$ cat src/rtl/li_pkg.sv
// Shared definitions for the load-immediate expander: the I-type opcodes it emits,
// the FSM state type, the expansion kinds and the I-type word packer.
package li_pkg;

    localparam logic [5:0] OP_ORI   = 6'b001101;
    localparam logic [5:0] OP_ADDIU = 6'b001001;
    localparam logic [5:0] OP_LUI   = 6'b001111;

    typedef enum logic [1:0] {
        ST_IDLE  = 2'd0,
        ST_EMIT1 = 2'd1,
        ST_EMIT2 = 2'd2
    } state_t;

    // How a 32-bit constant gets materialised.
    typedef enum logic [1:0] {
        K_ORI   = 2'd0,   // upper half zero
        K_ADDIU = 2'd1,   // sign-extension of the lower half
        K_LUI   = 2'd2,   // lower half zero
        K_PAIR  = 2'd3    // LUI followed by ORI
    } kind_t;

    // Packs op[31:26], rs[25:21], rt[20:16], imm[15:0].
    function automatic logic [31:0] encode_itype(
        input logic [5:0]  op,
        input logic [4:0]  rs,
        input logic [4:0]  rt,
        input logic [15:0] imm
    );
        return {op, rs, rt, imm};
    endfunction

endpackage

$ cat src/rtl/li_classify.sv
// Combinational classifier: decides which instruction sequence loads imm32 and
// splits it into its 16-bit halves.
module li_classify
    import li_pkg::*;
(
    input  logic [31:0] imm,
    output kind_t       kind,
    output logic [15:0] hi,
    output logic [15:0] lo
);

    assign hi = imm[31:16];
    assign lo = imm[15:0];

    // Priority matters: 0 must become ORI, and 0xFFFF8000.. must be ADDIU before the LUI test.
    always_comb begin
        if (imm[31:16] == 16'h0000)
            kind = K_ORI;
        else if (&imm[31:15])
            kind = K_ADDIU;
        else if (imm[15:0] == 16'h0000)
            kind = K_LUI;
        else
            kind = K_PAIR;
    end

endmodule

$ cat src/rtl/li_expander.sv
// Load-immediate expander: turns (rt, imm32) into one or two MIPS instruction words
// (ORI / ADDIU / LUI / LUI+ORI) with valid/ready handshakes on both sides.
// Optional build macro LI_DROP_ZERO_EN: requests targeting $0 are accepted and dropped.
//
// state    | meaning
// ---------+---------------------------------------------------------------
// ST_IDLE  | waiting for a request, in_ready=1
// ST_EMIT1 | presenting first word (ORI/ADDIU/LUI), out_last=1 unless pair
// ST_EMIT2 | presenting trailing ORI rt,rt,L of a pair, out_last=1
module li_expander
    import li_pkg::*;
#(
    parameter int CNT_W = 16
) (
    input  logic             clk,
    input  logic             reset,
    input  logic             in_valid,
    output logic             in_ready,
    input  logic [4:0]       in_rt,
    input  logic [31:0]      in_imm,
    output logic             out_valid,
    input  logic             out_ready,
    output logic [31:0]      out_instr,
    output logic             out_last,
    output logic             busy,
    output logic [CNT_W-1:0] words_emitted
);

    state_t      state;
    kind_t       kind_q;
    logic [4:0]  rt_q;
    logic [15:0] hi_q;
    logic [15:0] lo_q;

    kind_t       cls_kind;
    logic [15:0] cls_hi;
    logic [15:0] cls_lo;

    li_classify u_classify (
        .imm  (in_imm),
        .kind (cls_kind),
        .hi   (cls_hi),
        .lo   (cls_lo)
    );

    logic accept_go;

`ifdef LI_DROP_ZERO_EN
    assign accept_go = (in_rt != 5'd0);
`else
    assign accept_go = 1'b1;
`endif

    // State sequencing, request capture and the handshake counter.
    always_ff @(posedge clk) begin
        if (reset) begin
            state         <= ST_IDLE;
            kind_q        <= K_ORI;
            rt_q          <= 5'd0;
            hi_q          <= 16'h0000;
            lo_q          <= 16'h0000;
            words_emitted <= '0;
        end else begin
            if (out_valid && out_ready)
                words_emitted <= words_emitted + CNT_W'(1);

            case (state)
                ST_IDLE: begin
                    if (in_valid) begin
                        kind_q <= cls_kind;
                        rt_q   <= in_rt;
                        hi_q   <= cls_hi;
                        lo_q   <= cls_lo;
                        if (accept_go)
                            state <= ST_EMIT1;
                    end
                end
                ST_EMIT1: begin
                    if (out_ready)
                        state <= (kind_q == K_PAIR) ? ST_EMIT2 : ST_IDLE;
                end
                ST_EMIT2: begin
                    if (out_ready)
                        state <= ST_IDLE;
                end
                default: state <= ST_IDLE;
            endcase
        end
    end

    // Handshake flags follow the state directly.
    always_comb begin
        in_ready  = (state == ST_IDLE);
        out_valid = (state == ST_EMIT1) || (state == ST_EMIT2);
        busy      = (state != ST_IDLE);
    end

    // Output word is built from latched fields only, so it holds steady under stall.
    always_comb begin
        out_instr = 32'h0000_0000;
        out_last  = 1'b0;
        case (state)
            ST_EMIT1: begin
                out_last = (kind_q != K_PAIR);
                case (kind_q)
                    K_ORI:   out_instr = encode_itype(OP_ORI,   5'd0, rt_q, lo_q);
                    K_ADDIU: out_instr = encode_itype(OP_ADDIU, 5'd0, rt_q, lo_q);
                    default: out_instr = encode_itype(OP_LUI,   5'd0, rt_q, hi_q);
                endcase
            end
            ST_EMIT2: begin
                out_last  = 1'b1;
                out_instr = encode_itype(OP_ORI, rt_q, rt_q, lo_q);
            end
            default: begin
                out_instr = 32'h0000_0000;
                out_last  = 1'b0;
            end
        endcase
    end

endmodule
$ cat config.mk
export PLATFORM = asap7
export DESIGN_NAME = li_expander
export DESIGN_NICKNAME = d
export VERILOG_FILES = /design/src/rtl/li_pkg.sv /design/src/rtl/li_classify.sv /design/src/rtl/li_expander.sv
export SDC_FILE = /design/constraint.sdc
export NUM_CORES = 1
export LEC_CHECK = 0
export BUFFER_PORTS_ARGS = -buffer_cell BUFx2_ASAP7_75t_R
export CAP_MARGIN = 15
export CORE_ASPECT_RATIO = 1.4
export CORE_MARGIN = 1
export CORE_UTILIZATION = 50
export CORNER = BC
export CTS_CLUSTER_SIZE = 10
export DETAILED_ROUTE_END_ITERATION = 7
export GPL_TIMING_DRIVEN = 0
export PLACE_DENSITY = 0.78
export SYNTH_ARGS = -nofsm -noshare
export SYNTH_HDL_FRONTEND = slang
export SYNTH_SLANG_ARGS = --single-unit
export TNS_END_PERCENT = 20
$ cat constraint.sdc
# times in ps, capacitances in fF
create_clock -name clk -period 220 [get_ports clk]
set_clock_uncertainty 15 [all_clocks]
set_input_delay 11 -clock clk [delete_from_list [all_inputs] [get_ports clk]]
set_output_delay 11 -clock clk [all_outputs]
set_load 5 [all_outputs]
==> flow_summary.json, run 1 <==
{
  "status": "complete, but fails checks",
  "violations": "negative setup slack",
  "dr.pass1.iters": 4,
  "relSlewSlack_pct": 85.7,
  "fin_nets": 578,
  "leakage_nw": 41.2,
  "rsz0062_at_grt": "yes",
  "syn_area_um2": 40.6,
  "cts.sink_count": 57,
  "p_switching_mw": 0.301,
  "pwr-share-clk_pct": 36.2,
  "crit_top_cell": "BUFx3",
  "hold_viol": 0,
  "wl_m3_um": 694,
  "clock_latency_ps": 47,
  "utilization_pct": 78.9,
  "synth.yosys.seq_area_share_pct": 40.9,
  "start_kind": "register",
  "synth_area_per_cell_um2": 0.134,
  "setup_viol": 20,
  "drv_cap": 0,
  "fp-row-count": 39,
  "place_area_um2": 49.5,
  "wl_um": 1290,
  "grt_overflow_total": 0,
  "netlist_top_cells_area": "DFFHQNx1 (41%), OA211x2 (11%), NAND2x1 (9.3%)",
  "routedLengthm2_um": 388,
  "vias": 4132,
  "swShare_pct": 28.3,
  "grt_use_total_pct": 12.6,
  "grt_pass1_vias": 3924,
  "core-area_um2": 79.6,
  "wl_m4_um": 137,
  "path_max_fanout": 5,
  "grt_max_degree": 11,
  "yosysWarnings": 1,
  "portBuffers": 90,
  "p_int_mw": 0.763,
  "routedWlPerCell_um": 2.08,
  "critPathMaxStageDelay_ps": 41,
  "totalPowerFinal_mw": 1.06,
  "yosysUniqueCellTypes": 27,
  "pwr-share-seq_pct": 41.7,
  "path_clk_slew_ps": 26,
  "cts_root_buf": "BUFx2",
  "globalplace.congestion": 0.555,
  "tightest_slew_ps": 45.8,
  "period_minus_slack_ps": 227,
  "cts_tree": "done",
  "finalCritPeriodShare_pct": 103,
  "cp-end-kind": "primary output",
  "setup_ws_ps": -6.65,
  "cts_buffers": 9,
  "dp_hpwl_um": 726,
  "antenna_cells": 0,
  "die_area_um2": 122,
  "start_util_pct": 51.1,
  "yosysTopAreaCellShare_pct": 40.9,
  "arrival_ps": 201,
  "h-tree-depth": 3,
  "synth_top_area_cell": "DFFHQNx1",
  "slew_violations": 0,
  "ir_drop_uv": 5780,
  "postRouteAntennaNets": 0,
  "drtIter0Drc": 76,
  "worstPathCellList": "BUFx6f > INVx4 > AND2x4 > AOI21x1 > BUFx3 > OAI22x1 > BUFx3",
  "power_density_nw_per_um2": 17000,
  "slowest_stage": "DFFHQNx1",
  "vias_per_cell": 6.66,
  "instances_no_fill": 620,
  "combPwrFrac_pct": 22.1,
  "fillers": 306,
  "hp-class": "in2reg",
  "syn_inst": 304,
  "crit_type": "reg2out",
  "drc": 0,
  "syn_to_final_growth_pct": 54.5,
  "die_h_um": 12.7,
  "critPathRequiredTime_ps": 194,
  "placedCellCount": 473,
  "ys_ff_latch": 57,
  "drive_above_1_share_pct": 60.9,
  "cts_buffer_depth": 2,
  "stdcell_area_um2": 62.8,
  "die_w_um": 9.62,
  "grt_pass1_wl_um": 1920,
  "max_freq_ghz": 4.41,
  "io_pins": 93
}
per-stage QoR:
step                      setup slack [ps]  hold WS (ps)  TNS [ps]
after floorplan                       12.7         -9.27         0
after global placement                4.54          9.45         0
after detailed placement              4.30          9.43         0
after CTS                            -1.45         -7.16     -9.97
after global routing                 -12.5          1.83      -201
final                                -6.65          1.58     -73.5
cells in the mapped netlist:
master and number:
DFFHQNx1 57, TIELOx1 1, OA211x2 40, BUFx2 20, AO32x1 1, AND4x1 3
XNOR2x2 5, AO21x1 4, OAI22x1 16, AND5x1 3, OR5x1 9, NOR2x1 14
AO21x2 1, AND3x1 7, OA21x2 4, AND2x2 12, OR3x1 10, NAND2x1 43
AOI21x1 4, INVx1 25, BUFx6f 4, XNOR2x1 1, OA31x2 1, OR2x2 1
OAI21x1 6, BUFx3 2, OR4x1 10
registers in the layout, summed over array words and instances (netlist names):
register	flops
hi_q	16
lo_q	16
words_emitted	16
rt_q	5
kind_q	2
state	2
placed cells by master, fill, tap and decap left out, drive strengths merged, types with 2 or more instances in the layout:
master  instances
INV            27
OAI21           6
AND3            7
AOI21           4
NOR2           14
OA211          40
NAND2          43
AO21            5
BUF           261
OAI22          16
AND2           12
TIELO           2
OR3            10
OA21            4
OR4            10
AND5            3
OR5             9
DFFHQN         57
XNOR2           6
AND4            3
final timing paths:
path	startpoint	end	slack, ps	cells past startpoint
hold reg to reg	words_emitted[14]	words_emitted[14]	26	1
setup reg to reg	state[0]	words_emitted[9]	-2	8
hold / removal	out_ready	state[0]	2	5
setup / recovery	state[0]	out_instr[7]	-7	7
kinds of logic (layout without fill, tap and decap cells):
| family | after synthesis | after routing | synth area share, % |
|---|---|---|---|
| AO/OA/AOI/OAI | 77 | 77 | 23.0 |
| XOR/XNOR | 6 | 6 | 2.40 |
| buffers and inverters | 51 | 288 | 8.14 |
| flip-flops | 57 | 57 | 40.9 |
| other | 1 | 2 | 0.108 |
| AND/OR/NAND/NOR | 112 | 112 | 25.4 |
timing repair:
action / in CTS / in global routing
endpoints found under the setup margin: 17 / 52
endpoints found under the hold margin: 44 / 20
cloned: 3 / 0
setup buffers: 7 / 0
gates resized for setup: 40 / 16
pin swaps: 8 / 2
hold buffers: 101 / 20
power by group through the flow:
stage	clock (mW)	sequential [mW]	combinational, mW
3_3_place_gp	0	0.457	0.163
5_1_grt	0.393	0.445	0.242
4_1_cts	0.376	0.442	0.216
3_5_place_dp	0	0.457	0.164
2_1_floorplan	0	0.454	0.119
6_report	0.385	0.444	0.236
area by class of cell:
class                   instances  area, um^2  area share, %
multi-input cells             195        20.8           33.1
repair buffers                221        17.1           27.3
flip-flops and latches         57        16.6           26.5
plain buffers                  26        2.64           4.20
well taps                      78        2.27           3.62
clock buffers                  14        1.91           3.04
inverters                      25        1.20           1.90
clock inverters                 2       0.146          0.232
tie cells                       2      0.0875          0.139
critical path, delay by kind of cell (launching register included):
kind	cells	cell delay, ps
simple gates	1	14
flops	1	41
buf+inv	4	68
compound gates	2	27
metal layers:
metal / track usage, % / vias up / part of all wire [%]
M6: 0 / 0 / 0
M4: 4.70 / 89 / 11
M3: 28.8 / 357 / 54
M2: 23.3 / 2145 / 30
M7: 0 / - / 0
M5: 3.98 / 0 / 5.5
M1: - / 1541 / -
Power figures use the tool's default switching activity.
==> run 2, diff against run 1 <==
ABC_AREA = 1   (was unset)
PLACE_DENSITY = 0.77   (was 0.78)
==> run 2 against run 1 <==
Effect of this change: critical endpoint is now out_instr[14]; die area grew 11%; global-route usage fell by 1.9 points; the flow still finishes with violations (negative setup slack); wire length shrank 9.2%; sequential share of layout area is 1.7 points lower; total power is 9.1% lower; sequential cell count unchanged; maximum frequency up 1.0%; combinational power increased by 12%; synthesized cell count up 30%; largest power group unchanged.
==> flow_summary.json, run 2 <==
{
  "globalplace.congestion": 0.578,
  "routedLengthm2_um": 372,
  "syn_to_final_growth_pct": 44.7,
  "instances_no_fill": 712,
  "die_area_um2": 136,
  "synth_comb_area_leader": "compound AO/OA/AOI/OAI gates",
  "setup_viol": 15,
  "grt_overflow_total": 0,
  "grt_pass1_wl_um": 1840,
  "syn_inst": 395,
  "fillers": 496,
  "power_density_nw_per_um2": 14400,
  "netlist_top_cells_area": "DFFHQNx1 (36%), OA21x2 (17%), NOR2x1 (9.6%)",
  "synth_compound_area_share_pct": 27.2,
  "cts.sink_count": 57,
  "period_minus_slack_ps": 224,
  "drv_cap": 0,
  "regArea_um2": 16.6,
  "dp_hpwl_um": 807,
  "finalCritPeriodShare_pct": 102,
  "grt_use_total_pct": 10.7,
  "multi_input_area_um2": 25.0,
  "wl_um": 1170,
  "slew_violations": 0,
  "portBuffers": 89,
  "antenna_cells": 0,
  "wl_m3_um": 643,
  "synth_adder_area_share_pct": 0,
  "final_cell_mix": "BUFx2 (216), OA21x2 (77), INVx1 (62), DFFHQNx1 (56), NOR2x1 (49)",
  "io_pins": 93,
  "fin_nets": 668,
  "worstPathCellList": "BUFx6f > INVx4 > NOR2x2 > AO21x2 > BUFx6f > AO32x1 > BUFx3",
  "synth_area_per_cell_um2": 0.117,
  "ir_drop_uv": 4740,
  "ys_ff_latch": 57,
  "cts_root_buf": "BUFx4",
  "ys.flop_type": "DFFHQNx1",
  "vias": 4310,
  "relSlewSlack_pct": 79.8,
  "clock_latency_ps": 45,
  "dr.pass1.iters": 4,
  "synthTopCellsByCount": "OA21x2 (77), INVx1 (63), DFFHQNx1 (57)",
  "path_delay_family": "buffers and inverters",
  "rsz0062_at_grt": "yes",
  "path_max_fanout": 5,
  "max_freq_ghz": 4.46,
  "fp-row-count": 41,
  "drc": 0,
  "die_h_um": 13.4,
  "crit_top_cell": "BUFx6f",
  "cp_num_buf_inv": 4,
  "path_clk_slew_ps": 14,
  "async_reset_ff_share_pct": 0,
  "cts_buffers": 9,
  "cts_buffer_depth": 2,
  "reg.largest.list": "hi_q x16, lo_q x16, words_emitted x16",
  "synth-simple-area-share_pct": 26.2,
  "cp-end-kind": "primary output",
  "drtIter0Drc": 63,
  "status": "complete, but fails checks",
  "vias_per_cell": 6.05,
  "totalPowerFinal_mw": 0.967,
  "leakage_nw": 41.1,
  "crit_type": "reg2out",
  "grt_pass1_vias": 4223,
  "yosysTopAreaCellShare_pct": 35.8,
  "setup_tns_ps": -47.7,
  "postRouteAntennaNets": 0,
  "place_ws_ps": 20.3,
  "wl_m4_um": 99,
  "critPathRequiredTime_ps": 194,
  "hold_viol": 0,
  "synth.yosys.seq_area_share_pct": 35.8,
  "final_common_cell": "BUFx2",
  "violations": "negative setup slack",
  "critPathMaxStageDelay_ps": 38,
  "synth_top_area_cell": "DFFHQNx1",
  "arrival_ps": 198,
  "grt_max_degree": 11,
  "hp-class": "in2reg",
  "syn_area_um2": 46.4,
  "placedCellCount": 567,
  "synth-xor-area-share_pct": 0.346,
  "h-tree-depth": 3,
  "yosysWarnings": 1,
  "slowest_stage": "DFFHQNx1",
  "setup_ws_ps": -4.36,
  "routedWlPerCell_um": 1.65,
  "start_util_pct": 51.7,
  "yosysMostFrequentCell": "OA21x2",
  "drive_above_1_share_pct": 58.7,
  "yosysUniqueCellTypes": 25,
  "tightest_slew_ps": 64.7,
  "die_w_um": 10.1,
  "core-area_um2": 89.7,
  "cts_tree": "done",
  "start_kind": "register"
}
[run 2: changes by cell type in the layout (fill, tap and decap cells not counted), moves of 10 or more]
cell     previous run  this run
AO32x1              1        16
INVx1              22        62
NAND2x1            43        31
NOR2x1             14        49
OA211x2            40         0
OA21x2              4        77
OAI22x1            16         0
OR3x1              10         0
OR4x1              10         0
[run 2: what timing repair did]
item,4_1_cts,5_1_grt
setup buffers,6,1
resized for setup,32,4
setup endpoints to repair,18,20
pin swaps,15,1
gates cloned,1,0
hold buffers,118,5
endpoints found under the hold margin,49,5
[run 2: metrics by stage]
stage	instance area [um^2]	util (%)	hold slack [ps]
floorplan	46.4	-	1.57
global placement	55.3	61.7	11.0
detailed placement	55.3	61.7	11.1
CTS	66.6	74.3	-9.16
global route	67.1	74.8	0.00823
finish	67.1	74.8	1.14
[run 2: kinds of logic (layout without fill, tap and decap cells)]
family,after synthesis,count (layout)
XOR/XNOR,1,1
flip-flops,57,57
other,1,2
AO/OA/AOI/OAI,119,119
AND/OR/NAND/NOR,128,128
buffers and inverters,89,323
[run 2: worst reg2reg max path, stage by stage, from the launching register on]
cell      delay (ps)
DFFHQNx1          40
BUFx6f            16
BUFx3             16
AND3x1            25
BUFx2             26
BUFx3             24
OA21x2            21
OA21x2            15
BUFx2             12
[run 2: final timing paths]
| kind | from | end | slack (ps) | depth (start not counted) |
|---|---|---|---|---|
| min | in_rt[3] | rt_q[3] | 1 | 5 |
| min reg2reg | words_emitted[8] | words_emitted[8] | 27 | 1 |
| max reg2reg | state[1] | rt_q[3] | 4 | 8 |
| max | state[0] | out_instr[14] | -4 | 7 |
[run 2: routing by layer]
layer / GRT usage [%] / vias up / part of all wire [%]
M1: - / 1732 / -
M2: 20.4 / 2241 / 32
M3: 24.0 / 267 / 55
M4: 2.94 / 70 / 8.4
M5: 4.37 / 0 / 4.9
M6: 0 / 0 / 0
M7: 0 / - / 0
[run 2: cell type report]
class / instances / area share [%]
Clock buffer: 14 / 2.04
Timing Repair Buffer: 220 / 24.6
Sequential cell: 57 / 24.8
Inverter: 65 / 4.41
Tap cell: 82 / 3.56
Buffer: 24 / 3.13
Multi-Input combinational cell: 248 / 37.3
Tie cell: 2 / 0.130
[run 2: power by group]
| part | internal (mW) | switching (mW) | total (mW) |
|---|---|---|---|
| sequential | 0.420 | 0.00974 | 0.430 |
| combinational | 0.141 | 0.125 | 0.265 |
| clock | 0.136 | 0.136 | 0.272 |
==> run 3, diff against run 2 <==
ABC_AREA = 0   (was 1)
PLACE_DENSITY = 0.78   (was 0.77)
clock period = 270 ps   (was 220 ps; I/O delays follow)
==> run 3 against run 2 <==
Effect of this change: die area decreased by 10%; register-to-register slack better by 47 ps; core utilization increased by 1.1 points; worst setup slack gained 11 ps; hold slack got worse by 0.22 ps; critical path type unchanged; sequential share of layout area up 2.7 points; first-iteration DRC count is 21% lower; sequential power fell by 16%; wire length is 1.5% higher; global-route usage rose by 0.91 points; the run now ends clean; cell count down 14%; sequential cell count stayed put.
==> flow_summary.json, run 3 (same netlist as run 1, synthesis figures left out) <==
{
  "dr.pass1.iters": 4,
  "wl_um": 1190,
  "relSlewSlack_pct": 85.4,
  "cts_buffer_depth": 2,
  "cts_tree": "done",
  "postRouteAntennaNets": 0,
  "power_density_nw_per_um2": 14100,
  "antenna_cells": 0,
  "vias_per_cell": 6.45,
  "final_cell_mix": "BUFx2 (239), DFFHQNx1 (57), NAND2x1 (43), OA211x2 (40), INVx1 (25)",
  "start_kind": "register",
  "core-area_um2": 79.6,
  "fp-row-count": 39,
  "portBuffers": 90,
  "final_common_cell": "BUFx2",
  "holdWs_ps": 0.925,
  "start_util_pct": 51.1,
  "grt_use_total_pct": 11.6,
  "tightest_slew_ps": 46.6,
  "drv_cap": 0,
  "globalplace.congestion": 0.555,
  "grt_busiest_layer": "M3",
  "grt_pass1_wl_um": 1790,
  "instances_no_fill": 610,
  "h-tree-depth": 3,
  "io_pins": 93,
  "hp-class": "in2reg",
  "die_w_um": 9.62,
  "setup_viol": 0,
  "place_area_um2": 49.5,
  "drtIter0Drc": 50,
  "cts.sink_count": 57,
  "period_minus_slack_ps": 263,
  "drive_above_1_share_pct": 59.6,
  "cp-end-kind": "primary output",
  "ir_drop_uv": 4760,
  "finalCritPeriodShare_pct": 97.4,
  "dp_hpwl_um": 726,
  "utilization_pct": 76.0,
  "place_ws_ps": 51.8,
  "placedCellCount": 473,
  "critPathRequiredTime_ps": 242,
  "leakage_nw": 37.2,
  "grt_use_m4_pct": 3.84,
  "setup_tns_ps": 0,
  "setup_ws_ps": 6.98,
  "vias": 3935,
  "hold_viol": 0,
  "stdcell_area_um2": 60.5,
  "syn_to_final_growth_pct": 48.8,
  "cts_buffers": 9,
  "routedWlPerCell_um": 1.95,
  "max_freq_ghz": 3.80,
  "m2_usage_pct": 22.0,
  "die_h_um": 12.7,
  "totalPowerFinal_mw": 0.855,
  "die_area_um2": 122,
  "crit_type": "reg2out",
  "reg.largest.list": "hi_q x16, lo_q x16, words_emitted x16",
  "slew_violations": 0,
  "path_max_fanout": 10,
  "cts_root_buf": "BUFx2",
  "gr-usage-m3_pct": 26.7,
  "fin_nets": 568,
  "path_clk_slew_ps": 21,
  "grt_max_degree": 11,
  "clock_latency_ps": 45,
  "grt_pass1_vias": 3810,
  "drc": 0,
  "grt_overflow_total": 0,
  "status": "completed",
  "arrival_ps": 235
}
[run 3: changes by cell type in the layout (fill, tap and decap cells not counted), sizes merged, moves of 8 or more]
cell / delta
OR5: +9
AO32: -15
NAND2: +8
NOR2: -41
OA21: -73
OAI22: +16
INV: -38
OA211: +40
OR3: +10
OR4: +10
[run 3: critical path: stages, from the launching register on]
cell,delay [ps]
DFFHQNx1,41
BUFx6f,16
INVx1,11
OR3x1,21
BUFx2,28
BUFx4f,29
OAI22x1,15
BUFx2,23
[run 3: cell type report]
cell class,count,area (um^2)
clock inverters,2,0.146
plain buffers,26,2.27
inverters,25,1.09
flip-flops and latches,57,16.6
repair buffers,211,15.4
clock buffers,14,1.91
tie cells,2,0.0875
fillers,338,19.1
multi-input cells,195,20.7
well taps,78,2.27
[run 3: timing repair]
item | CTS | global route
endpoints found under the hold margin | 44 | 8
hold buffers | 101 | 19
resized for setup | 1 | 2
setup buffers | 0 | 1
endpoints found under the setup margin | 1 | 10
[run 3: final timing paths]
path	start	endpoint	slack (ps)	depth (start not counted)
min	out_ready	words_emitted[4]	0.9	4
max reg2reg	state[0]	lo_q[10]	51	8
max	state[1]	out_instr[15]	7	7
min reg2reg	words_emitted[14]	words_emitted[14]	25	1
[run 3: power by group]
group | total (mW) | switching [mW] | internal, mW
combinational | 0.184 | 0.0875 | 0.0961
clock | 0.310 | 0.130 | 0.180
sequential | 0.361 | 0.0213 | 0.340
[run 3: per-layer routing]
metal,part of all wire [%],vias to the layer above,wire length (um)
M7,0,-,0
M6,0,0,0
M5,4.5,0,53
M4,10,72,123
M3,55,309,659
M2,30,2034,355
M1,-,1520,-
